==> config.mk <==
export PLATFORM = asap7
export DESIGN_NAME = piso_shifter_flat
export DESIGN_NICKNAME = d
export VERILOG_FILES = /design/src/rtl/piso_shifter_if.sv /design/src/rtl/piso_shifter.sv /design/src/flat_wrapper.sv
export SDC_FILE = /design/constraint.sdc
export NUM_CORES = 1
export LEC_CHECK = 0
export ABC_AREA = 1
export BUFFER_PORTS_ARGS = -buffer_cell BUFx2_ASAP7_75t_R
export CORE_MARGIN = 1
export CORE_UTILIZATION = 56
export CORNER = BC
export DETAILED_ROUTE_END_ITERATION = 6
export PLACE_DENSITY = 0.84
export SKIP_CTS_REPAIR_TIMING = 1
export SYNTH_ARGS = -nofsm -noshare
export SYNTH_HDL_FRONTEND = slang
export SYNTH_SLANG_ARGS = --single-unit
==> constraint.sdc <==
# times in ps, capacitances in fF
create_clock -name ck -period 240 [get_ports ck]
set_input_delay 12 -clock ck [delete_from_list [all_inputs] [get_ports ck]]
set_output_delay 12 -clock ck [all_outputs]
set_load 0.5 [all_outputs]
==> src/rtl/piso_shifter_if.sv <==
// Handshake and data bundle between a parallel source / serial sink and piso_shifter.
// The master drives load/enable/data; the slave (the shifter) drives the serial and status outputs.
interface piso_if #(
  parameter int WIDTH = 8
);
  logic             en_n;
  logic             ld;
  logic [WIDTH-1:0] din;
  logic             si;
  logic             so;
  logic             so_n;
  logic             busy;
  logic             done;
  logic [WIDTH-1:0] dout;

  modport master (
    output en_n, ld, din, si,
    input  so, so_n, busy, done, dout
  );

  modport slave (
    input  en_n, ld, din, si,
    output so, so_n, busy, done, dout
  );
endinterface

==> src/rtl/piso_shifter.sv <==
// Parallel-in/serial-out shifter with load/busy/done handshake, stall and serial capture.
// Define PISO_CONTINUOUS_EN to let a load on the final-shift edge reload for gapless streaming.
module piso_shifter #(
  parameter int WIDTH     = 8,
  parameter bit MSB_FIRST = 1'b1
) (
  input  logic   ck,
  input  logic   rst_n,
  piso_if.slave  bus
);

  localparam int CW = $clog2(WIDTH + 1);

  typedef enum logic {IDLE, SHIFT} state_t;

  state_t           state_q, state_d;
  logic [WIDTH-1:0] dat_q, dat_d;
  logic [CW-1:0]    cnt_q, cnt_d;
  logic             so_q, so_d;
  logic             done_q, done_d;

  logic             out_bit;
  logic [WIDTH-1:0] shifted;

  // The outgoing end and the end si enters are fixed by bit order.
  always_comb begin
    if (MSB_FIRST) begin
      out_bit = dat_q[WIDTH-1];
      shifted = {dat_q[WIDTH-2:0], bus.si};
    end else begin
      out_bit = dat_q[0];
      shifted = {bus.si, dat_q[WIDTH-1:1]};
    end
  end

  always_comb begin
    state_d = state_q;
    dat_d   = dat_q;
    cnt_d   = cnt_q;
    so_d    = so_q;
    done_d  = 1'b0;
    case (state_q)
      IDLE: begin
        if (bus.ld) begin
          dat_d   = bus.din;
          cnt_d   = CW'(WIDTH);
          state_d = SHIFT;
        end
      end
      SHIFT: begin
        if (!bus.en_n) begin
          so_d  = out_bit;
          dat_d = shifted;
          cnt_d = cnt_q - 1'b1;
          if (cnt_q == CW'(1)) begin
            done_d  = 1'b1;
            state_d = IDLE;
`ifdef PISO_CONTINUOUS_EN
            if (bus.ld) begin
              dat_d   = bus.din;
              cnt_d   = CW'(WIDTH);
              state_d = SHIFT;
            end
`endif
          end
        end
      end
      default: state_d = IDLE;
    endcase
  end

  always_ff @(posedge ck) begin
    if (!rst_n) begin
      state_q <= IDLE;
      dat_q   <= '0;
      cnt_q   <= '0;
      so_q    <= 1'b0;
      done_q  <= 1'b0;
    end else begin
      state_q <= state_d;
      dat_q   <= dat_d;
      cnt_q   <= cnt_d;
      so_q    <= so_d;
      done_q  <= done_d;
    end
  end

  assign bus.so   = so_q;
  assign bus.so_n = ~so_q;
  assign bus.busy = (state_q == SHIFT);
  assign bus.done = done_q;
  assign bus.dout = dat_q;

endmodule

==> src/flat_wrapper.sv <==
// flat-port wrapper written by rule: the top's interface ports become plain ports
module piso_shifter_flat 
#(
  parameter int WIDTH     = 8,
  parameter bit MSB_FIRST = 1'b1
)
  (ck, rst_n, bus_en_n, bus_ld, bus_din, bus_si, bus_so, bus_so_n, bus_busy, bus_done, bus_dout);
  piso_if #(.WIDTH(WIDTH)) bus_i ();
  input  logic ck;
  input  logic rst_n;
  input wire logic [$bits(bus_i.en_n)-1:0] bus_en_n;
  input wire logic [$bits(bus_i.ld)-1:0] bus_ld;
  input wire logic [$bits(bus_i.din)-1:0] bus_din;
  input wire logic [$bits(bus_i.si)-1:0] bus_si;
  output wire logic [$bits(bus_i.so)-1:0] bus_so;
  output wire logic [$bits(bus_i.so_n)-1:0] bus_so_n;
  output wire logic [$bits(bus_i.busy)-1:0] bus_busy;
  output wire logic [$bits(bus_i.done)-1:0] bus_done;
  output wire logic [$bits(bus_i.dout)-1:0] bus_dout;
  assign bus_i.en_n = bus_en_n;
  assign bus_i.ld = bus_ld;
  assign bus_i.din = bus_din;
  assign bus_i.si = bus_si;
  assign bus_so = bus_i.so;
  assign bus_so_n = bus_i.so_n;
  assign bus_busy = bus_i.busy;
  assign bus_done = bus_i.done;
  assign bus_dout = bus_i.dout;
  piso_shifter #(.WIDTH(WIDTH), .MSB_FIRST(MSB_FIRST)) u_core (.ck(ck), .rst_n(rst_n), .bus(bus_i));
endmodule
=== After elaboration in Yosys (flattened, before gate mapping) ===
Index checks and enable logic that the tools add are counted.

* Add/sub/neg operators: 1
* Equality and inequality tests: 3
* Muxes and demuxes: 11
* Bitwise gates (word level): 4
* Reduce and logical (&&, ||, !) cells: 3

{| class="wikitable"
|+ Operators with widths
! kind !! number
|-
| $mux 8 || 2
|-
| $pmux 8 s2 || 1
|-
| $mux 4 || 2
|-
| $pmux 4 s2 || 1
|-
| $eq 4x1->1 const B || 1
|-
| $mux 1 || 4
|-
| $ne 2x2->1 const B || 2
|-
| $not 1->1 || 4
|-
| $reduce_and 2->1 || 2
|-
| $sub 4x1->4 const B || 1
|-
| $reduce_or 3->1 || 1
|-
| $pmux 1 s2 || 1
|}

* Bits of input ports: 13
* Output and inout bits: 12
* Logic and storage cells: 27
* Bits in registers: 15

=== Depth between registers and ports, before layout ===
Gate-level depths: netlist of the first run.

* Depth after elaboration: 4
* Mapped depth: 7
* Mapped depth without buffers: 5

=== Worst setup path after synthesis of the first run ===
OpenSTA, ideal clock, no wires.

* Path kind: register to register
* From: register u_core.state_q (netlist: u_core.bus.busy)
* To: register u_core.dat_q[6] (netlist: u_core.bus.dout[6])
* Data arrival time: 141.2 ps
* Path slack: 83.7 ps
* Cell stages (with the launch flop): 8
* Data required time: 225.0 ps
* Buffers on the path: 2
* Cells stage by stage: DFFHQNx1 -> BUFx12f -> NAND2x2 -> OAI21x1 -> INVx4 -> BUFx12f -> AOI211x1 -> NOR2x2

* Longest elaborated chain between the ends: 3

{| class="wikitable"
|+ RTL lines
! element !! RTL line !! RTL
|-
| start, declared || piso_shifter.sv:16 || <nowiki>state_t state_q, state_d;</nowiki>
|-
| start signal, assigned || piso_shifter.sv:80 || <nowiki>state_q <= state_d;</nowiki>
|-
| $not 1->1 (no source line) || -- ||
|-
| $ne 2x2->1 (no source line) || -- ||
|-
| $reduce_and 2->1 (no source line) || -- ||
|-
| end signal, assigned || piso_shifter.sv:81 || <nowiki>dat_q <= dat_d;</nowiki>
|-
| end, declared || piso_shifter.sv:17 || <nowiki>logic [WIDTH-1:0] dat_q, dat_d;</nowiki>
|}

Parallel ways exist; a longest one is shown, timed or not.
A chain may end at the register's enable or synchronous reset.

=== Final worst setup path of the first run ===
* From: register u_core.state_q (netlist: u_core.bus.busy)
* To: output port bus_busy

{| class="wikitable"
|+ RTL lines
! element !! RTL line !! RTL
|-
| end, declared || flat_wrapper.sv:17 || <nowiki>output wire logic [$bits(bus_i.busy)-1:0] bus_busy;</nowiki>
|}

No word-level cell between the ends.

==> results of run 1 <==
## flip-flops by register name, indices dropped and copies added, names as in the netlist
register         flops
u_core.cnt_q         4
u_core.bus.done      1
u_core.bus.dout      8
u_core.bus.busy      1
u_core.bus.so        1
## cell usage after synthesis, drive strengths merged
cell / number
AND2: 4
OAI21: 3
INV: 18
AND3: 1
NAND3: 1
AND4: 1
AOI21: 5
DFFHQN: 15
OA211: 1
NAND2: 5
AOI211: 8
AO21: 9
OA21: 1
BUF: 4
NOR2: 18
## worst reg2reg max path: cells and delay by family, from the launching register on
| family | cells | stage delay [ps] |
|---|---|---|
| AND/OR/NAND/NOR | 2 | 39 |
| AO/OA/AOI/OAI | 2 | 42 |
| buffers and inverters | 1 | 25 |
| flip-flops | 1 | 64 |
## stage by stage
step	worst slack, ps	hold slack, ps	util, %
final	62.65	5.352	76.18
after global routing	56.11	4.589	76.18
after global placement	64.52	29.22	71.40
after detailed placement	61.02	29.20	71.40
after CTS	63.20	-7.027	72.87
after floorplan	83.73	10.75	-
## final timing paths
check	slack, ps	to	cells after the start
setup / recovery	63	bus_busy	3
hold / removal	5	u_core.cnt_q[1]$_SDFFE_PN0P_	4
setup reg to reg	66	u_core.cnt_q[0]$_SDFFE_PN0P_	5
hold reg to reg	51	u_core.bus.dout[7]$_SDFFE_PN0P_	3
## report_power, final
part / internal [mW] / total [mW] / switching, mW
combinational: 0.0273 / 0.0583 / 0.0310
sequential: 0.104 / 0.112 / 0.00834
clock: 0.0222 / 0.0533 / 0.0311
## cell type report
cell class | count | share of cell area [%]
Clock buffer | 4 | 1.930
Inverter | 18 | 5.502
Multi-Input combinational cell | 57 | 40.93
Sequential cell | 15 | 28.96
Tap cell | 32 | 6.178
Timing Repair Buffer | 34 | 16.51
## logic make-up after synthesis
| logic type | after synthesis | share of synthesized area [%] |
|---|---|---|
| buf+inv | 22 | 12.45 |
| flops | 15 | 36.28 |
| compound gates | 27 | 27.81 |
| simple gates | 30 | 23.46 |
## routing by layer
layer / vias to the layer above / part of all wire, %
M1: 367 / -
M2: 420 / 33
M3: 39 / 47
M4: 21 / 8.3
M5: 0 / 11
M6: 0 / 0
M7: - / 0
==> results.json, run 1 <==
{
  "ys_types": 20,
  "synth_seq_cells": 15,
  "clkLatencyLatePin_ps": 32,
  "pin_count": 25,
  "synth.largest_area_cell": "DFFHQNx1",
  "fp.dieArea_um2": 44.09,
  "yosys_warnings": 1,
  "path_max_fanout": 12,
  "area.sequential_um2": 4.374,
  "hold_viol": 0,
  "grt_pass1_wl_um": 336,
  "synth_area_um2": 12.06,
  "placed_area_um2": 14.16,
  "instances_no_fill": 160,
  "worstPathRequired_ps": 228,
  "max_slew_margin_pct": 78.14,
  "wl_m4_um": 17,
  "cp-end-kind": "primary output",
  "final_max_slew_viol_count": 0,
  "synthesis.nets": 107,
  "m2_usage_pct": 11.35,
  "holdCritStartpoint": "bus_ld",
  "grtUsagem4_pct": 2.745,
  "outcome": "complete, no violations",
  "final_common_cell": "BUFx2",
  "path_buf_inv": 3,
  "grt_start_max_net_pins": 18,
  "core_um2": 19.83,
  "setup_tns_ps": 0,
  "cap_violations": 0,
  "drive_gt1_share_pct": 37.50,
  "powerDensity_mw_per_mm2": 14820,
  "crit_chain": "BUFx3 > INVx1 > BUFx2",
  "rr_startpoint": "u_core.bus.busy$_SDFF_PN0_",
  "place_congestion": 0.4683,
  "slowest_stage": "DFFHQNx1",
  "cp_data_arrival_time_ps": 165,
  "final_cell_mix": "BUFx2 (37), INVx1 (17), NOR2x1 (17)",
  "numPortBuffers": 24,
  "fin_crit_ps": 177.3,
  "ant_nets": 0,
  "finClkSkew_ps": 1.711,
  "initial_core_util_pct": 60.81,
  "cts.htree.levels": 1,
  "avgSynthCellArea_um2": 0.1283,
  "hpwl_um": 156.2,
  "nets": 142,
  "busiest_layer": "M3",
  "p_leak_nw": 7.638,
  "rsz0062_at_grt": "no",
  "tritoncts": "built",
  "grt_usage_pct": 6.057,
  "die_w_um": 6.640,
  "dp.cells": 147,
  "yosysSeqAreaShare_pct": 36.28,
  "setup_viol_count_final": 0,
  "n_fill_cell": 128,
  "row_count": 16,
  "worstSetupStartpoint": "u_core.bus.busy$_SDFF_PN0_",
  "clk_pin_slew_ps": 20,
  "crit_family": "buffers and inverters",
  "die-height_um": 6.640,
  "finalCritPeriodShare_pct": 73.90,
  "post_drt_via_cell_ratio": 5.294,
  "cts_root_buffer": "BUFx2",
  "routedWlPerCell_um": 1.288,
  "overflow": 0,
  "syn_inst": 94,
  "m3_usage_pct": 11.75,
  "ys_top_cells_by_area": "DFFHQNx1 (36%), NOR2x1 (12%), AOI211x1 (12%)",
  "crit_path_start_kind": "register",
  "n_antenna_cell": 0,
  "cts_sinks": 15,
  "drc": 0,
  "slowest_delay_ps": 64,
  "drtPass1Iterations": 2,
  "wirelength_m2_um": 68,
  "power_mw": 0.2239,
  "cts_made_buffers": 3,
  "max_freq_ghz": 5.639,
  "fin_area_um2": 15.10,
  "hp-class": "in -> reg",
  "wirelength_um": 206,
  "clockBufferDepth": 2,
  "drt_iter0_drc": 7,
  "irDropWorstVdd_mv": 4.704,
  "grt_pass1_vias": 875,
  "vias": 847,
  "worst_pin_slew_ps": 69.96,
  "syn_to_final_growth_pct": 25.27,
  "crit_type": "reg -> out",
  "multi_input_area_um2": 6.182,
  "dr_wl_m3_um": 97,
  "synth_top_area_share_pct": 36.28
}
(Power assumes the default switching activity.)
==> run 2: changes to the inputs <==
--- a/config.mk
+++ b/config.mk
@@ -8,10 +8,10 @@
 export ABC_AREA = 1
 export BUFFER_PORTS_ARGS = -buffer_cell BUFx2_ASAP7_75t_R
 export CORE_MARGIN = 1
-export CORE_UTILIZATION = 56
+export CORE_UTILIZATION = 47
 export CORNER = BC
 export DETAILED_ROUTE_END_ITERATION = 6
-export PLACE_DENSITY = 0.84
+export PLACE_DENSITY = 0.76
 export SKIP_CTS_REPAIR_TIMING = 1
 export SYNTH_ARGS = -nofsm -noshare
 export SYNTH_HDL_FRONTEND = slang
==> constraint.sdc (replaced) <==
# times in ps, capacitances in fF
create_clock -name ck -period 152 [get_ports ck]
set_input_delay 7.6 -clock ck [delete_from_list [all_inputs] [get_ports ck]]
set_output_delay 7.6 -clock ck [all_outputs]
set_load 0.5 [all_outputs]
==> run 2 against run 1 <==
Critical path depth is 3 higher. Clock skew is 1.3 ps higher. Core utilization is 11 points lower. Sequential cell count stayed put.
==> results.json, run 2 (synthesis results as in run 1) <==
{
  "instances_no_fill": 170,
  "max_slew_margin_pct": 78.30,
  "worst_pin_slew_ps": 69.44,
  "wl_m4_um": 13,
  "crit_chain": "BUFx3 > OAI21x1 > BUFx3 > NOR2x1 > NOR2x1 > OA21x2",
  "clk_pin_slew_ps": 22,
  "area.sequential_um2": 4.389,
  "numPortBuffers": 24,
  "holdPathStages": 4,
  "clockPowerShare_pct": 30.8,
  "setup_viol_count_final": 0,
  "post_drt_via_cell_ratio": 5.171,
  "cts_sinks": 15,
  "nets": 148,
  "max_freq_ghz": 6.839,
  "crit_path_start_kind": "register",
  "rr_worst_depth": 6,
  "fp.dieArea_um2": 49.91,
  "place_congestion": 0.4668,
  "row_count": 18,
  "outcome": "complete, no violations",
  "die-height_um": 7.065,
  "overflow": 0,
  "wirelength_m2_um": 76,
  "crit_type": "reg -> reg",
  "grt_start_max_net_pins": 18,
  "cap_violations": 0,
  "cts.htree.levels": 1,
  "p_seq_share_pct": 43.9,
  "power.switching_mw": 0.1153,
  "worstPathRequired_ps": 177,
  "cp_data_arrival_time_ps": 171,
  "dr_wl_m3_um": 96,
  "clockBufferDepth": 2,
  "finClkSkew_ps": 3.040,
  "grt_pass1_wl_um": 331,
  "routedWlPerCell_um": 1.194,
  "switching_share_pct": 28.87,
  "cp-end-kind": "register",
  "cts_made_buffers": 3,
  "fin_crit_ps": 146.2,
  "hp-class": "in -> reg",
  "p_leak_nw": 8.404,
  "n_fill_cell": 132,
  "core_um2": 24.41,
  "ant_nets": 0,
  "syn_to_final_growth_pct": 32.52,
  "slowest_stage": "DFFHQNx2",
  "grt_usage_pct": 5.188,
  "hold_viol": 0,
  "drc": 0,
  "drt_iter0_drc": 18,
  "pin_count": 25,
  "clkLatencyLatePin_ps": 33,
  "drive_gt1_share_pct": 41.04,
  "n_antenna_cell": 0,
  "tritoncts": "built",
  "final_common_cell": "BUFx2",
  "hpwl_um": 160.4,
  "power_mw": 0.3995,
  "internal-power_mw": 0.2842,
  "irDropWorstVdd_mv": 11.21,
  "multi_input_area_um2": 6.182,
  "vias": 879,
  "path_max_fanout": 3,
  "powerDensity_mw_per_mm2": 25000,
  "initial_core_util_pct": 49.40,
  "final_cell_mix": "BUFx2 (36), INVx1 (17), NOR2x1 (17)",
  "final_max_slew_viol_count": 0,
  "rsz0062_at_grt": "no",
  "cts_root_buffer": "BUFx2",
  "die_w_um": 7.065,
  "slowest_delay_ps": 49,
  "dp.cells": 155,
  "largest_reg_flops": 8,
  "wirelength_um": 203,
  "grt_pass1_vias": 852,
  "finalCritPeriodShare_pct": 96.20,
  "drtPass1Iterations": 2,
  "p_comb_share_pct": 25.3
}
[run 2: cell count changes in the layout (fill, tap and decap cells not counted)]
cell      before  now
BUFx12         0    1
BUFx2         37   36
BUFx3          1    6
BUFx6f         0    1
DFFHQNx1      15   14
DFFHQNx2       0    1
[run 2: per-stage QoR]
stage | util, % | instance area [µm²] | TNS [ps] | setup WS [ps] | hold slack, ps
3_5_place_dp | 59.92 | 14.62 | 0 | 4.182 | 25.09
2_1_floorplan | - | 12.03 | -2.388 | -2.388 | 6.351
6_report | 65.47 | 15.98 | 0 | 5.772 | 0.5084
3_3_place_gp | 59.92 | 14.62 | 0 | 7.833 | 24.88
5_1_grt | 65.47 | 15.98 | 0 | 1.965 | 0.8155
4_1_cts | 61.77 | 15.08 | -6.187 | -6.187 | -13.41
[run 2: critical path, delay by kind of cell (launching register included)]
kind                   cells  cell delay, ps
DFF                        1              49
buffers and inverters      2              39
AOI/OAI and AO/OA          2              34
and+or+nand+nor            2              16
[run 2: cell type report]
class | instances | share of cell area [%]
Clock buffer | 4 | 2.828
Inverter | 18 | 5.201
Tap cell | 36 | 6.569
Multi-Input combinational cell | 57 | 38.69
Sequential cell | 15 | 27.46
Timing Repair Buffer | 40 | 19.25
[run 2: power by group through the flow]
stage                     combinational [mW]  clock (mW)  sequential, mW
final                                  0.101       0.123           0.176
after global routing                   0.106       0.127           0.176
after CTS                             0.0926       0.124           0.176
after detailed placement              0.0922           0           0.182
after global placement                0.0913           0           0.182
after floorplan                       0.0735           0           0.179
[run 2: path summary, 6_finish.rpt]
| check | start | to | slack, ps |
|---|---|---|---|
| setup / recovery | u_core.bus.busy$_SDFF_PN0_ | u_core.bus.dout[0]$_SDFFE_PN0P_ | 6 |
| hold / removal | bus_din[7] | u_core.bus.dout[7]$_SDFFE_PN0P_ | 0.5 |
| setup reg to reg | u_core.bus.busy$_SDFF_PN0_ | u_core.bus.dout[0]$_SDFFE_PN0P_ | 6 |
| hold reg to reg | u_core.bus.dout[6]$_SDFFE_PN0P_ | u_core.bus.dout[7]$_SDFFE_PN0P_ | 50 |
[run 2: per-layer routing]
| metal | vias to the layer above | global-route usage, % | share of wire, % |
|---|---|---|---|
| M1 | 379 | - | - |
| M2 | 437 | 10.02 | 37 |
| M3 | 41 | 9.694 | 47 |
| M4 | 22 | 2.337 | 6.4 |
| M5 | 0 | 3.669 | 7.9 |
| M6 | 0 | 0 | 0 |
| M7 | - | 0 | 0 |
==> run 3: changes to the inputs <==
--- a/config.mk
+++ b/config.mk
@@ -5,13 +5,11 @@
 export SDC_FILE = /design/constraint.sdc
 export NUM_CORES = 1
 export LEC_CHECK = 0
-export ABC_AREA = 1
 export BUFFER_PORTS_ARGS = -buffer_cell BUFx2_ASAP7_75t_R
-export CORE_MARGIN = 1
-export CORE_UTILIZATION = 47
+export CORE_UTILIZATION = 46
 export CORNER = BC
 export DETAILED_ROUTE_END_ITERATION = 6
-export PLACE_DENSITY = 0.76
+export PLACE_DENSITY = 0.82
 export SKIP_CTS_REPAIR_TIMING = 1
 export SYNTH_ARGS = -nofsm -noshare
 export SYNTH_HDL_FRONTEND = slang
==> run 3 against run 2 <==
Combinational power fell by 4%. Critical endpoint is now bus_busy. Clock power fell by 33%. Critical path type is now reg -> out. Count of clock-buffer cells in the layout did not move. Cell count fell by 8.8%. Register-to-register slack improved by 9 ps. Synthesized cell count fell by 1.1%. Non-clock buffer count fell by 13.
==> results.json, run 3 <==
{
  "outcome": "complete, no violations",
  "synth_top_area_share_pct": 37.74,
  "place_congestion": 0.4744,
  "p_comb_share_pct": 27.3,
  "ys_types": 24,
  "synth.largest_area_cell": "DFFHQNx1",
  "synthArstFlopShare_pct": 0,
  "syn_inst": 93,
  "path_max_fanout": 9,
  "ys_top_cells_by_area": "DFFHQNx1 (38%), OA211x2 (9.1%), AND2x2 (6.0%)",
  "final_cell_mix": "BUFx2 (28), INVx1 (15), DFFHQNx1 (14)",
  "rsz0062_at_grt": "no",
  "numPortBuffers": 24,
  "synthTopCellsByCount": "DFFHQNx1 (15), INVx1 (15), OA211x2 (9)",
  "rr_startpoint": "u_core.bus.busy$_SDFF_PN0_",
  "yosys_warnings": 1,
  "routedWlPerCell_um": 1.361,
  "initial_core_util_pct": 48.01,
  "max_slew_margin_pct": 87.57,
  "crit_type": "reg -> out",
  "p_seq_share_pct": 49.4,
  "post_drt_via_cell_ratio": 5.626,
  "timing.hold.ws_ps": 1.391,
  "placed_area_um2": 14.06,
  "cp_data_arrival_time_ps": 139,
  "finClkSkew_ps": 1.870,
  "slowest_delay_ps": 52,
  "synth_flop_cell": "DFFHQNx1",
  "powerDensity_mw_per_mm2": 24700,
  "synth_area_um2": 11.59,
  "synthesis.nets": 106,
  "avgSynthCellArea_um2": 0.1246,
  "worstSetupStartpoint": "u_core.bus.busy$_SDFF_PN0_",
  "switching_share_pct": 28.06,
  "finalCritPeriodShare_pct": 96.63,
  "fp.dieArea_um2": 49.27,
  "wirelength_m2_um": 82,
  "grt_usage_pct": 5.707,
  "wirelength_um": 211,
  "crit_path_start_kind": "register",
  "ff2ff_setup_slack_ps": 15,
  "final_common_cell": "BUFx2",
  "drc": 0,
  "tritoncts": "built",
  "grt_pass1_vias": 898,
  "n_antenna_cell": 0,
  "crit_family": "buffers and inverters",
  "cts_sinks": 15,
  "grt_start_max_net_pins": 18,
  "dr_wl_m3_um": 97,
  "slowest_stage": "DFFHQNx2",
  "drt_iter0_drc": 14,
  "crit_cells": 3,
  "largest_reg_flops": 8,
  "irDropWorstVdd_mv": 9.196,
  "cts_root_buffer": "BUFx2",
  "cp-end-kind": "primary output",
  "cap_violations": 0,
  "die-height_um": 7.019,
  "top_layer": "M5",
  "die_w_um": 7.019,
  "setup_viol_count_final": 0,
  "nets": 133,
  "fin_crit_ps": 146.9,
  "timing.rr.end": "u_core.bus.dout[6]$_SDFFE_PN0P_",
  "worst_pin_slew_ps": 39.78,
  "final_max_slew_viol_count": 0,
  "worstPathRequired_ps": 144,
  "fin_area_um2": 14.36,
  "syn_to_final_growth_pct": 23.90,
  "utilization_pct": 59.48,
  "hpwl_um": 165.2,
  "pin_count": 25,
  "n_fill_cell": 138,
  "cts_made_buffers": 3,
  "power.switching_mw": 0.09955,
  "crit_chain": "BUFx3 > INVx2 > BUFx2",
  "rr_worst_depth": 3,
  "clk_pin_slew_ps": 19,
  "internal-power_mw": 0.2552,
  "drtPass1Iterations": 2,
  "max_freq_ghz": 6.808,
  "clkLatencyLatePin_ps": 31,
  "row_count": 18,
  "crit_end": "bus_busy",
  "synth_seq_cells": 15,
  "cts.htree.levels": 1,
  "yosysSeqAreaShare_pct": 37.74,
  "vias": 872,
  "overflow": 0,
  "core_um2": 24.14,
  "hold_viol": 0,
  "hp-class": "in -> reg",
  "clockBufferDepth": 2,
  "ant_nets": 0,
  "p_leak_nw": 8.883,
  "grt_pass1_wl_um": 358,
  "path_buf_inv": 3,
  "clockPowerShare_pct": 23.3,
  "setup_tns_ps": 0,
  "wl_m4_um": 21,
  "drive_gt1_share_pct": 48.74
}
## run 3: stage by stage
stage / worst slack (ps) / power [mW] / cells
global route: 0.2946 / 0.3658 / 155
detailed placement: 7.164 / 0.2772 / 151
finish: 5.119 / 0.3547 / 155
global placement: 9.778 / 0.2760 / 151
floorplan: 13.28 / 0.2556 / 93
CTS: 3.775 / 0.3559 / 155
## run 3: worst reg2reg max path: stages (launching register included)
cell	delay (ps)
DFFHQNx2	52
AND2x4	25
NOR2x1	26
OA211x2	27
## run 3: final cells by class
| cell class | count | area (µm²) | share of cell area, % |
|---|---|---|---|
| Inverter | 16 | 0.7144 | 4.975 |
| Timing Repair Buffer | 27 | 2.012 | 14.01 |
| Multi-Input combinational cell | 57 | 5.905 | 41.12 |
| Tap cell | 36 | 1.050 | 7.310 |
| Sequential cell | 15 | 4.389 | 30.56 |
| Clock buffer | 4 | 0.2916 | 2.030 |
## run 3: worst min path at each step
stage                start                               to  cells after the start
finish               rst_n       u_core.bus.done$_SDFF_PP0_                      2
CTS                 bus_ld       u_core.bus.busy$_SDFF_PN0_                      3
global placement    bus_ld       u_core.bus.busy$_SDFF_PN0_                      3
global route         rst_n       u_core.bus.done$_SDFF_PP0_                      2
floorplan            rst_n  u_core.bus.dout[7]$_SDFFE_PN0P_                      2
detailed placement  bus_ld       u_core.bus.busy$_SDFF_PN0_                      3
## run 3: cells by family after synthesis
logic type,Yosys count,synth area share (%)
buffers and inverters,21,11.32
AO/OA/AOI/OAI,26,26.16
flip-flops,15,37.74
AND/OR/NAND/NOR,31,24.78
## run 3: power groups by stage
stage          Sequential, mW  Combinational [mW]  Clock (mW)
3_3_place_gp            0.180              0.0956           0
2_1_floorplan           0.179              0.0771           0
5_1_grt                 0.176               0.101      0.0886
4_1_cts                 0.175              0.0969      0.0838
3_5_place_dp            0.181              0.0965           0
6_report                0.175              0.0967      0.0828
## run 3: per-layer routing
| metal | vias up | track usage, % |
|---|---|---|
| M7 | - | 0 |
| M6 | 0 | 0 |
| M5 | 0 | 2.670 |
| M4 | 13 | 3.201 |
| M3 | 46 | 10.92 |
| M2 | 445 | 11.41 |
| M1 | 368 | - |
